--- src/rtl/cpu_bus_sequencer.sv ---
// CPU external-bus sequencer: synchronizes NCS/NWE/NRD, decodes accesses into control
// registers, waveform-RAM loads and read-back. Optional stuck-access watchdog: CPU_BUS_TIMEOUT_EN.
module cpu_bus_sequencer #(
   parameter int RAM_AW  = 12,
   parameter int TIMEOUT = 255
) (
   input  logic              FPGA_Clock,
   input  logic              FPGA_Reset,
   input  logic              CPU_NCS,
   input  logic              CPU_NWE,
   input  logic              CPU_NRD,
   input  logic [25:0]       CPU_Addr,
   input  logic [15:0]       CPU_Data,
   output logic [15:0]       RD_Data,
   output logic              INOUT_CTRL,
   output logic              Ram_WE,
   output logic [RAM_AW-1:0] Ram_Addr,
   output logic [15:0]       Ram_WData,
   output logic              Run,
   output logic [31:0]       Phase_Inc,
   output logic [15:0]       Amplitude,
   input  logic              Play_Busy
);

   // state      | meaning
   // IDLE       | waiting for a strobe with chip select
   // WR_ARM     | capture address and data
   // WR_HOLD    | wait for NWE or NCS to rise
   // WR_COMMIT  | perform the captured write
   // RD_DRIVE   | FPGA drives the data bus with RD_Data
   // RELEASE    | bus released, wait for all strobes high
   typedef enum logic [2:0] {
      S_IDLE, S_WR_ARM, S_WR_HOLD, S_WR_COMMIT, S_RD_DRIVE, S_RELEASE
   } state_t;

   state_t state, state_nxt;

   logic [1:0]        ncs_sync, nwe_sync, nrd_sync;
   logic              ncs_s, nwe_s, nrd_s, all_high;
   logic              cap_ram;
   logic [2:0]        cap_idx;
   logic [RAM_AW-1:0] cap_ram_addr;
   logic [15:0]       cap_data;
   logic              run_q;
   logic [15:0]       shadow_q, ampl_q, rd_data_q, rd_val;
   logic [31:0]       pinc_q;
   logic              wr_reject, timeout_err;
   logic              tmo_hit, tmo_lock;
   logic              ram_we_c, commit;
   logic              unused_addr;

   assign unused_addr = ^CPU_Addr[24:0];

   always_ff @(posedge FPGA_Clock or negedge FPGA_Reset) begin
      if (!FPGA_Reset) begin
         ncs_sync <= 2'b11;
         nwe_sync <= 2'b11;
         nrd_sync <= 2'b11;
      end else begin
         ncs_sync <= {ncs_sync[0], CPU_NCS};
         nwe_sync <= {nwe_sync[0], CPU_NWE};
         nrd_sync <= {nrd_sync[0], CPU_NRD};
      end
   end

   assign ncs_s    = ncs_sync[1];
   assign nwe_s    = nwe_sync[1];
   assign nrd_s    = nrd_sync[1];
   assign all_high = ncs_s & nwe_s & nrd_s;

`ifdef CPU_BUS_TIMEOUT_EN
   localparam int TW = (TIMEOUT < 2) ? 1 : $clog2(TIMEOUT + 1);

   logic [TW-1:0] tmo_cnt;
   logic          counting;

   assign counting = (state == S_WR_HOLD) || (state == S_RD_DRIVE) || (state == S_RELEASE);
   assign tmo_hit  = counting && (tmo_cnt == '0);

   // Down-counter reloads in IDLE and runs across the whole stretched part of an access.
   always_ff @(posedge FPGA_Clock or negedge FPGA_Reset) begin
      if (!FPGA_Reset) begin
         tmo_cnt  <= '0;
         tmo_lock <= 1'b0;
      end else begin
         if (state == S_IDLE)
            tmo_cnt <= TW'(TIMEOUT);
         else if (counting && tmo_cnt != '0)
            tmo_cnt <= tmo_cnt - TW'(1);

         if (tmo_hit)
            tmo_lock <= 1'b1;
         else if (all_high)
            tmo_lock <= 1'b0;
      end
   end
`else
   logic unused_tmo_cfg;

   assign unused_tmo_cfg = (TIMEOUT == 0);
   assign tmo_hit        = 1'b0;
   assign tmo_lock       = 1'b0;
`endif

   always_ff @(posedge FPGA_Clock or negedge FPGA_Reset) begin
      if (!FPGA_Reset)
         state <= S_IDLE;
      else
         state <= state_nxt;
   end

   always_comb begin
      state_nxt = state;
      case (state)
         S_IDLE: begin
            if (!tmo_lock && !ncs_s && !nwe_s)
               state_nxt = S_WR_ARM;
            else if (!tmo_lock && !ncs_s && !nrd_s)
               state_nxt = S_RD_DRIVE;
         end
         S_WR_ARM:    state_nxt = S_WR_HOLD;
         S_WR_HOLD:   if (nwe_s || ncs_s) state_nxt = S_WR_COMMIT;
         S_WR_COMMIT: state_nxt = S_RELEASE;
         S_RD_DRIVE:  if (nrd_s || ncs_s) state_nxt = S_RELEASE;
         S_RELEASE:   if (all_high) state_nxt = S_IDLE;
         default:     state_nxt = S_IDLE;
      endcase
      if (tmo_hit)
         state_nxt = S_IDLE;
   end

   always_comb begin
      INOUT_CTRL = (state != S_RD_DRIVE);
      commit     = (state == S_WR_COMMIT);
      ram_we_c   = commit && cap_ram && !run_q && !Play_Busy;
   end

   always_comb begin
      rd_val = '0;
      if (!CPU_Addr[25]) begin
         case (CPU_Addr[2:0])
            3'd0:    rd_val = {15'b0, run_q};
            3'd1:    rd_val = shadow_q;
            3'd2:    rd_val = pinc_q[31:16];
            3'd3:    rd_val = ampl_q;
            3'd4:    rd_val = {13'b0, timeout_err, Play_Busy, wr_reject};
            default: rd_val = '0;
         endcase
      end
   end

   always_ff @(posedge FPGA_Clock or negedge FPGA_Reset) begin
      if (!FPGA_Reset) begin
         cap_ram      <= 1'b0;
         cap_idx      <= '0;
         cap_ram_addr <= '0;
         cap_data     <= '0;
         rd_data_q    <= '0;
      end else begin
         if (state == S_WR_ARM) begin
            cap_ram      <= CPU_Addr[25];
            cap_idx      <= CPU_Addr[2:0];
            cap_ram_addr <= CPU_Addr[RAM_AW-1:0];
            cap_data     <= CPU_Data;
         end
         if (state == S_IDLE && state_nxt == S_RD_DRIVE)
            rd_data_q <= rd_val;
      end
   end

   // PINC_HI merges the captured high half with the shadowed low half in one edge.
   always_ff @(posedge FPGA_Clock or negedge FPGA_Reset) begin
      if (!FPGA_Reset) begin
         run_q       <= 1'b0;
         shadow_q    <= '0;
         pinc_q      <= '0;
         ampl_q      <= '0;
         wr_reject   <= 1'b0;
         timeout_err <= 1'b0;
      end else begin
         if (commit && !cap_ram) begin
            case (cap_idx)
               3'd0: run_q    <= cap_data[0];
               3'd1: shadow_q <= cap_data;
               3'd2: pinc_q   <= {cap_data, shadow_q};
               3'd3: ampl_q   <= cap_data;
               3'd4: begin
                  wr_reject   <= 1'b0;
                  timeout_err <= 1'b0;
               end
               default: ;
            endcase
         end
         if (commit && cap_ram && (run_q || Play_Busy))
            wr_reject <= 1'b1;
         if (tmo_hit)
            timeout_err <= 1'b1;
      end
   end

   assign RD_Data   = rd_data_q;
   assign Ram_WE    = ram_we_c;
   assign Ram_Addr  = cap_ram_addr;
   assign Ram_WData = cap_data;
   assign Run       = run_q;
   assign Phase_Inc = pinc_q;
   assign Amplitude = ampl_q;

endmodule

--- config.mk ---
export PLATFORM = asap7
export DESIGN_NAME = cpu_bus_sequencer
export DESIGN_NICKNAME = d
export VERILOG_FILES = /design/src/rtl/cpu_bus_sequencer.sv
export SDC_FILE = /design/constraint.sdc
export NUM_CORES = 1
export LEC_CHECK = 0
export ABC_AREA = 1
export BUFFER_PORTS_ARGS = -buffer_cell BUFx4_ASAP7_75t_R
export CAP_MARGIN = 20
export CORE_MARGIN = 1.5
export CORE_UTILIZATION = 25
export CORNER = WC
export DETAILED_ROUTE_END_ITERATION = 8
export MAX_ROUTING_LAYER = M5
export PLACE_DENSITY_LB_ADDON = 0.15
export SETUP_SLACK_MARGIN = 50.0
export SLEW_MARGIN = 20
export SYNTH_ARGS = -nofsm -noshare
export SYNTH_HDL_FRONTEND = slang
export SYNTH_SLANG_ARGS = --single-unit
--- constraint.sdc ---
# times in ps, capacitances in fF
create_clock -name FPGA_Clock -period 430 [get_ports FPGA_Clock]
set_clock_uncertainty 20 [all_clocks]
set_input_delay 86 -clock FPGA_Clock [delete_from_list [all_inputs] [get_ports FPGA_Clock]]
set_output_delay 86 -clock FPGA_Clock [all_outputs]
set_load 2 [all_outputs]
Word level (Yosys, flattened, before mapping). Index checks and enable logic that the tools add are counted. W data, S select, Z words.

Reduce and logical (&&, ||, !) cells: 27. Bitwise logic cells: 2. Mux-type cells: 11. Eq/ne operators: 15.

Operators by type and width (number): $pmux W16 S5 (1); $eq A3 B2 Y1 const B (6); $pmux W3 S6 (1); $mux W16 (1); $eq A3 B3 Y1 const B (5); $mux W3 (5); $reduce_and A2 Y1 (5); $eq A3 B1 Y1 const B (3); $logic_not A3 Y1 (3); $logic_and A1 B1 Y1 (8); $logic_not A1 Y1 (6); $reduce_bool A2 Y1 (2); $logic_or A1 B1 Y1 (3); $mux W1 (3); $ne A3 B3 Y1 const B (1); $and A1 B1 Y1 (2).

Output and inout port bits: 95. Bits of input ports: 48. Logic and storage cells: 69. Register bits: 123.

Logic depth before layout (Yosys ltp). Gate-level depths: netlist of run 1.

Word-level depth: 7. Depth in mapped cells: 9. Gate-level depth less buffers: 7.

Worst setup path before layout of run 1. Ideal clock, no wire load.

Kind: reg-to-output. Start: register state[1]. End: output port Ram_WE. Setup slack: 22.8 ps. Arrival: 301.2 ps. Cell stages (with the launch flop): 6. Path through: DFFASRHQNx1 > NOR2x2 > AND2x4 > INVx1 > NOR2x1 > AND3x1.

Word-level cells in the longest chain between the ends: 4.

Ends and longest elaborated chain: start, declared (line 36) `state_t state, state_nxt;`; start signal, assigned (line 109) `state <= state_nxt;`; $eq A3 B2 Y1 (line 134) `commit = (state == S_WR_COMMIT);`; $logic_and A1 B1 Y1 (3 in series) (line 135) `ram_we_c = commit && cap_ram && !run_q && !Play_Busy;`; end, declared (line 16) `output logic Ram_WE,`.

Every way passes these cells.

Worst setup path after layout of run 1.
Start: register state[0]. End: output port Ram_WE.

The elaborated chain is that of the path after synthesis.

==> results.toml, run 1 <==
[finish]
diodes = 0
multi_input_area_um2 = 54.7
fin_nets = 1271
n_fill_cell = 2129
stdcell_area_um2 = 168
seqCellArea_um2 = 45.5
final_layout_size_suffix_gt1_frac = 0.537
areaGrowthSynthToFinish_pct = 60.8

[floorplan]
fp.coreArea_um2 = 413
ioPinCount = 143
die_w_um = 23.4
die_area_um2 = 549
row_count = 75
initial_core_util = 0.253
die_h_um = 23.4

[flow_run]
cap_violations = 0

[critical_path]
crit_start = "state[0]"
critical_path_required_ps = 324
worstPathArrival_ps = 399
crit_type = "flip-flop to output pin"
r2r_start = "state[0]"
startpoint_type = "flip-flop"
critical_path.max_fanout = 3
cp-end-kind = "output pin"

[drt]
wirelength_mm = 3.04
drtIter0Drc = 79
routedWlPerCell_um = 2.20
num_vias = 7973
drc = 0
dr.pass1.iters = 4
ant_nets = 0
vias_per_cell = 5.76

[power]
switching_share = 0.417
clkPwrFrac = 0.147
p_seq_frac = 0.231
p_sw_mw = 0.820
intPower_mw = 1.15
peakVddDrop_mv = 4.97
power.density_nw_per_um2 = 11700
leakage_nw = 2170
combPwrFrac = 0.622

[clock_tree]
root_buffer = "BUFx4"
numCtsBuffers = 17
cts_tree = "done"
clkLatencyLatePin_ps = 125
cts_sinks = 120
cts_buffer_depth = 2
cts_max_level = 4
cts.clk_slew.worst_paths_ps = 22

[global_routing]
grt_max_degree = 35
grt-ovfl-total = 0
grt_pass1_vias = 7243
grt_pass1_wl_mm = 4.38
grt_util_all_layers = 0.0859

[sta]
max_freq_mhz = 1980
tightest_slew_ps = 205
hold_viol_final = 0
hold_slack_ps = 10.2
timing.final.crit_period_ps = 505
final-max-slew-violation-count = 0
setup_violations = 83
maxSlewHeadroom = 0.360
fin_crit_sh = 1.17
setup_ws_ps = -74.8
rsz0062_at_grt = "yes"

[worst_hold_path]
hp-class = "input port to flip-flop"
hp-start = "Play_Busy"

[logic_synthesis]
synth_warnings = 1
post_synth_num_cell_types = 25
synth_ff_type = "DFFASRHQNx1"
yosysTopAreaCell = "DFFASRHQNx1"
yosysMostFrequentCell = "INVx1"
synth_common_cells = "INVx1 (121), DFFASRHQNx1 (120), OAI21x1 (86)"
synth-seq-cells = 120
netlist_area_um2 = 104
avgSynthCellArea_um2 = 0.151
yosysTopAreaCellShare = 0.436
synthTopCellsByArea = "DFFASRHQNx1 (44%), OAI21x1 (9.6%), NAND3x1 (9.4%)"
synth_cells = 692
yosysSeqAreaShare = 0.436
async_flop_share = 1.00

[outcome]
violations = "setup timing"
status = "finished, violations left"

[placement]
dpl_cell_area_um2 = 127
portBuffers = 129
hpwl_mm = 2.00
gp_congestion = 0.584
per-layer routing:
metal  share of wire  wire length, um  track usage
M7                 0                0            -
M6                 0                0            -
M5             0.028               85       0.0180
M4             0.065              197       0.0239
M3              0.49             1490        0.129
M2              0.42             1270        0.151
cell families after synthesis:
family	after synthesis	share of synthesized area
and+or+nand+nor	283	0.339
AOI/OAI and AO/OA	118	0.124
other	1	0.000419
buffers and inverters	170	0.101
DFF	120	0.436
metrics by stage:
| stage | instances | utilization | power, mW | TNS [ps] | worst slack [ps] |
|---|---|---|---|---|---|
| final | 1385 | 0.406 | 1.97 | -2773 | -74.8 |
| after detailed placement | 1090 | 0.307 | 1.26 | 0 | 0.314 |
| after CTS | 1299 | 0.377 | 1.83 | -2378 | -81.4 |
| after global placement | 1090 | 0.307 | 1.26 | 0 | 3.11 |
| after global routing | 1385 | 0.406 | 2.05 | -3825 | -96.1 |
| after floorplan | 811 | - | 0.993 | 0 | 31.6 |
repair_timing:
| action | 4_1_cts | 5_1_grt |
|---|---|---|
| pin swaps | 41 | 47 |
| endpoints found under the setup margin | 204 | 206 |
| setup buffers | 127 | 63 |
| hold endpoints to repair | 72 | 19 |
| gates cloned | 10 | 4 |
| hold buffers | 41 | 19 |
worst max-delay path, stage by stage, from the launching register on:
cell and delay (ps):
DFFASRHQNx1 113, NOR2x2 26, AND2x4 33, INVx3 11, NOR2x1 17, AND3x2 47, BUFx6f 26
area by class of cell:
class / count / area share
clock buffers: 26 / 0.0287
clock inverters: 5 / 0.00226
repair inverters: 1 / 0.000521
flip-flops and latches: 120 / 0.271
inverters: 127 / 0.0410
well taps: 150 / 0.0260
repair buffers: 435 / 0.273
tie cells: 120 / 0.0313
multi-input cells: 401 / 0.326
state kept, by name, summed over array words and instances, names as in the netlist:
signal,count
wr_reject,1
Amplitude,16
nwe_sync,2
RD_Data,16
state,3
Phase_Inc,32
nrd_sync,2
Ram_WData,16
shadow_q,16
Ram_Addr,10
ncs_sync,2
Run,1
cap_idx,2
cap_ram,1
worst paths after layout:
path / slack [ps] / depth (start not counted) / to
max: -75 / 6 / Ram_WE
min: 10 / 4 / wr_reject
max reg2reg: -53 / 11 / Amplitude[10]
min reg2reg: 47 / 1 / ncs_sync[1]
max in group asynchronous: 267 / 5 / shadow_q[3]
min in group asynchronous: 18 / 4 / nwe_sync[1]
power groups by stage:
stage / clock, mW / sequential (mW) / combinational [mW]
finish: 0.290 / 0.454 / 1.22
global route: 0.306 / 0.460 / 1.28
CTS: 0.296 / 0.452 / 1.08
detailed placement: 0 / 0.461 / 0.797
global placement: 0 / 0.460 / 0.795
floorplan: 0 / 0.450 / 0.543
layout by cell type (no fill, tap or decap), types with 40 or more instances in the layout:
cell type,synthesis,routed
NOR2x1,72,40
TIEHIx1,1,120
INVx2,3,75
INVx1,121,45
BUFx6f,8,123
NAND3x2,13,46
BUFx2,14,238
DFFASRHQNx1,120,120
OAI21x1,86,86
NAND2x1,73,71
(Power assumes the default switching activity.)
==> run 2: changes to the inputs <==
--- a/config.mk
+++ b/config.mk
@@ -9,7 +9,7 @@
 export BUFFER_PORTS_ARGS = -buffer_cell BUFx4_ASAP7_75t_R
 export CAP_MARGIN = 20
 export CORE_MARGIN = 1.5
-export CORE_UTILIZATION = 25
+export CORE_UTILIZATION = 55
 export CORNER = WC
 export DETAILED_ROUTE_END_ITERATION = 8
 export MAX_ROUTING_LAYER = M5
==> run 2 against run 1 <==
  * Flip-flop and latch count unchanged
  * Critical endpoint unchanged
  * Largest cell class unchanged
  * The run still ends with setup timing unresolved
  * Final cell count decreased by 2.7%
  * Highest routed layer unchanged
  * First-iteration DRC count increased to 2.5 times the previous value
  * Combinational power increased by 9.8%
  * Total power increased by 7.1%
==> results.toml, run 2 (synthesis results as in run 1) <==
[outcome]
status = "finished, violations left"
violations = "setup timing"

[finish]
final_common_cell = "BUFx2"
largest_reg_flops = 32
areaGrowthSynthToFinish_pct = 62.3
stdcell_count = 1347
layout_common_cells = "BUFx2 (255), BUFx6f (130), DFFASRHQNx1 (120), TIEHIx1 (120), OAI21x1 (86)"
final_layout_size_suffix_gt1_frac = 0.546
postLayoutCoreUtil = 0.915
diodes = 0
fin_nets = 1283

[sta]
fin_crit_sh = 1.16
maxSlewHeadroom = 0.118
final-max-slew-violation-count = 0
tightest_slew_ps = 282
timing.final.crit_period_ps = 501
setup_violations = 107
setup_ws_ps = -70.8
rsz0062_at_grt = "yes"
hold_viol_final = 0
max_freq_mhz = 2000

[clock_tree]
cts_max_level = 4
clkLatencyLatePin_ps = 125
cts_tree = "done"
cts.clk_slew.worst_paths_ps = 22
cts_sinks = 120
cts_buffer_depth = 2
numCtsBuffers = 17
root_buffer = "BUFx4"

[critical_path]
critical_path_required_ps = 324
cp-end-kind = "output pin"
startpoint_type = "flip-flop"
crit_type = "flip-flop to output pin"
critical_path.max_fanout = 2
worstPathArrival_ps = 395

[drt]
dr.pass1.iters = 4
wirelength_mm = 3.78
drc = 0
drtIter0Drc = 200
num_vias = 9518
wl_m4_um = 531
routedLengthm2_mm = 1.05
wl_m3_mm = 2.04
vias_per_cell = 7.07
routedWlPerCell_um = 2.80
ant_nets = 0

[placement]
gp_congestion = 0.606
portBuffers = 129
dp_slack_ps = 11.5
hpwl_mm = 1.66
dp.cells = 1038

[flow_run]
cap_violations = 0

[floorplan]
fp.coreArea_um2 = 185
row_count = 50
ioPinCount = 143
die_area_um2 = 282
initial_core_util = 0.564
die_w_um = 16.8
die_h_um = 16.8

[power]
peakVddDrop_mv = 5.66
leakage_nw = 2200
power.density_nw_per_um2 = 12400

[worst_hold_path]
hp-class = "input port to flip-flop"

[global_routing]
grt_max_degree = 58
grt_pass1_wl_mm = 4.61
grt_pass1_vias = 8195
grt-ovfl-total = 0
grt_util_all_layers = 0.170
==> run 2: timing repair <==
action | 4_1_cts | 5_1_grt
pin swaps | 58 | 44
setup buffers | 156 | 74
hold endpoints to repair | 80 | 10
hold buffers | 36 | 1
setup endpoints to repair | 204 | 208
cloned | 11 | 0
gates resized for setup | 336 | 108
==> run 2: critical path, stage by stage (launching register included) <==
cell	delay, ps
DFFASRHQNx1	108
NOR2x2	26
AND2x4	36
INVx4	12
NOR2x2	14
AND3x2	47
BUFx6f	27
==> run 2: per-stage QoR <==
| stage | total power, mW | TNS [ps] | area, um^2 | hold slack [ps] |
|---|---|---|---|---|
| final | 2.11 | -3086 | 169 | 6.99 |
| after global routing | 2.15 | -4060 | 169 | 0.259 |
| after CTS | 1.90 | -2337 | 161 | 1.36 |
| after detailed placement | 1.23 | 0 | 125 | 50.2 |
| after global placement | 1.22 | 0 | 125 | 47.6 |
| after floorplan | 0.993 | 0 | 110 | 23.2 |
==> run 2: path summary, 6_finish.rpt <==
check                      depth (start not counted)       endpoint  slack (ps)   startpoint
max                                                6         Ram_WE         -71     state[0]
min                                                3    nwe_sync[0]           7      CPU_NWE
max reg2reg                                       11  Amplitude[11]         -58     state[0]
min reg2reg                                        1    ncs_sync[1]          51  ncs_sync[0]
max in group asynchronous                          4   Phase_Inc[4]         185   FPGA_Reset
min in group asynchronous                          3   Amplitude[3]           7   FPGA_Reset
==> run 2: layout make-up <==
| cell class | instances | area, um^2 |
|---|---|---|
| Inverter | 127 | 6.78 |
| Timing Repair Buffer | 447 | 46.5 |
| Multi-Input combinational cell | 401 | 57.1 |
| Clock buffer | 27 | 5.03 |
| Timing Repair inverter | 1 | 0.0875 |
| Sequential cell | 120 | 45.5 |
| Tap cell | 100 | 2.92 |
| Tie cell | 120 | 5.25 |
| Clock inverter | 4 | 0.321 |
| Fill cell | 465 | 15.7 |
==> run 2: report_power, final <==
| group | switching (mW) | internal, mW | leakage [nW] |
|---|---|---|---|
| clock network | 0.112 | 0.190 | 107 |
| logic | 0.726 | 0.615 | 1850 |
| registers | 0.0811 | 0.383 | 251 |
==> run 2: routing by layer <==
layer  track usage  up-vias  part of all wire
M3           0.284     1110              0.54
M1               -     3050                 -
M6               -        0                 0
M2           0.269     5190              0.28
M5          0.0356        0             0.043
M7               -        -                 0
M4          0.0449      168              0.14
==> run 3: changes to the inputs <==
--- a/config.mk
+++ b/config.mk
@@ -5,7 +5,7 @@
 export SDC_FILE = /design/constraint.sdc
 export NUM_CORES = 1
 export LEC_CHECK = 0
-export ABC_AREA = 1
+export ABC_AREA = 0
 export BUFFER_PORTS_ARGS = -buffer_cell BUFx4_ASAP7_75t_R
 export CAP_MARGIN = 20
 export CORE_MARGIN = 1.5
==> run 3 against run 2 <==
  * The run still ends with setup timing unresolved
  * Final cell count shrank 12%
  * Critical endpoint unchanged
  * Register-to-register slack better by 36 ps
  * Utilization up 0.88 points
  * Critical path type unchanged
==> results.toml, run 3 <==
[outcome]
status = "finished, violations left"
violations = "setup timing"

[drt]
drc = 0
vias_per_cell = 7.06
wirelength_mm = 3.17
drtIter0Drc = 203
dr.pass1.iters = 4
routedWlPerCell_um = 2.69
num_vias = 8319
ant_nets = 0

[worst_hold_path]
hp-class = "input port to flip-flop"
min_path_cells = 3
holdPathEnd = "Ram_WData[13]"
hp-start = "CPU_Data[13]"

[critical_path]
cp-end-kind = "output pin"
r2r-end = "cap_idx[0]"
crit_type = "flip-flop to output pin"
worstPathArrival_ps = 361
startpoint_type = "flip-flop"
reg2reg_depth = 9
critical_path.max_fanout = 2
r2r_slack_ps = -22
critical_path_required_ps = 324
r2r_start = "state[0]"

[placement]
gp_congestion = 0.630
portBuffers = 129
hpwl_mm = 1.36
dpl_cell_area_um2 = 104
dp_slack_ps = 12.9
dp.cells = 913

[finish]
areaGrowthSynthToFinish_pct = 64.1
layout_common_cells = "BUFx2 (212), BUFx6f (127), DFFASRHQNx1 (120), TIEHIx1 (120), AO21x1 (81)"
largest_reg_flops = 32
n_fill_cell = 368
final_layout_size_suffix_gt1_frac = 0.578
diodes = 0
final_common_cell = "BUFx2"
stdcell_count = 1179
stdcell_area_um2 = 138
fin_nets = 1126
multi_input_area_um2 = 33.1
seqCellArea_um2 = 45.5
postLayoutCoreUtil = 0.924

[floorplan]
initial_core_util = 0.563
row_count = 45
die_h_um = 15.4
die_w_um = 15.4
die_area_um2 = 236
fp.coreArea_um2 = 150
ioPinCount = 143

[logic_synthesis]
netlist_area_um2 = 84.2
async_flop_share = 1.00
yosysTopAreaCell = "DFFASRHQNx1"
yosysMostFrequentCell = "DFFASRHQNx1"
synth_warnings = 1
avgSynthCellArea_um2 = 0.144
post_synth_num_cell_types = 33
synth_common_cells = "DFFASRHQNx1 (120), INVx1 (118), AO21x1 (81)"
synthTopCellsByArea = "DFFASRHQNx1 (54%), AO21x1 (8.4%), OA21x2 (7.8%)"
yosysTopAreaCellShare = 0.540
yosysSeqAreaShare = 0.540
synth_cells = 586
synth_ff_type = "DFFASRHQNx1"
synth-seq-cells = 120

[sta]
fin_crit_sh = 1.09
final-max-slew-violation-count = 0
timing.final.crit_period_ps = 467
hold_viol_final = 0
setup_violations = 43
maxSlewHeadroom = 0.647
setup_ws_ps = -36.7
hold_slack_ps = 2.17
tightest_slew_ps = 113
rsz0062_at_grt = "yes"
fin_tns_setup_ps = -585
max_freq_mhz = 2140

[global_routing]
grt_max_degree = 39
grt_util_all_layers = 0.168
grt_pass1_vias = 6929
grt_pass1_wl_mm = 3.71
grt-ovfl-total = 0

[power]
leakage_nw = 1930
power.density_nw_per_um2 = 12300
total_power_mw = 1.70
peakVddDrop_mv = 3.98

[clock_tree]
clkLatencyLatePin_ps = 127
cts_tree = "done"
cts_sinks = 120
numCtsBuffers = 17
cts_max_level = 4
cts_buffer_depth = 2
cts.clk_slew.worst_paths_ps = 23
root_buffer = "BUFx4"

[flow_run]
cap_violations = 0
[run 3: changes by cell type in the layout (fill, tap and decap cells not counted), moves of 16 or more]
cell / before / now
OAI21x1: 86 / 2
NAND3x2: 66 / 0
OA21x2: 0 / 64
AO21x1: 30 / 81
BUFx2: 255 / 212
NOR2x1: 46 / 11
NOR3x1: 28 / 0
AND2x4: 2 / 28
NAND2x1: 71 / 46
NOR2x2: 31 / 6
NAND2x2: 22 / 3
OA211x2: 0 / 16
[run 3: kinds of logic after synthesis]
group,Yosys count,synth area share
xor+xnor,1,0.00190
simple gates,129,0.145
flops,120,0.540
other cells,1,0.000519
compound gates,181,0.212
buf+inv,154,0.100
[run 3: timing repair]
item / in CTS / in global routing
setup buffers: 133 / 72
hold buffers: 10 / 5
cloned: 13 / 3
hold endpoints to repair: 49 / 5
endpoints found under the setup margin: 191 / 202
pin swaps: 13 / 37
[run 3: worst max-delay path by stage]
stage,from,endpoint,slack [ps],cells past startpoint
2_1_floorplan,ncs_sync[1],RD_Data[10],48,6
3_3_place_gp,state[1],Ram_Addr[11],21,5
3_5_place_dp,state[1],Ram_Addr[6],13,5
4_1_cts,state[0],INOUT_CTRL,-33,4
5_1_grt,state[0],Ram_WE,-46,3
6_report,state[0],Ram_WE,-37,3
[run 3: cell type report]
| cell class | instances | area share |
|---|---|---|
| tie cells | 120 | 0.0380 |
| flip-flops and latches | 120 | 0.329 |
| clock inverters | 1 | 0.000527 |
| inverters | 120 | 0.0449 |
| clock buffers | 29 | 0.0350 |
| well taps | 90 | 0.0190 |
| repair buffers | 387 | 0.294 |
| multi-input cells | 312 | 0.240 |
[run 3: routing by layer]
layer	wire [um]	global-route usage
M7	0	-
M4	543	0.0516
M5	155	0.0408
M3	1660	0.277
M6	0	-
M2	814	0.258
[run 3: worst max-delay path, cell delays in order (launching register included)]
cell	delay, ps
DFFASRHQNx1	113
NOR2x2	29
AND5x2	65
BUFx6f	27
[run 3: report_power, final]
part / leakage (nW) / switching (mW) / internal (mW)
logic: 1570 / 0.419 / 0.557
registers: 262 / 0.0656 / 0.373
clock network: 96.5 / 0.104 / 0.176
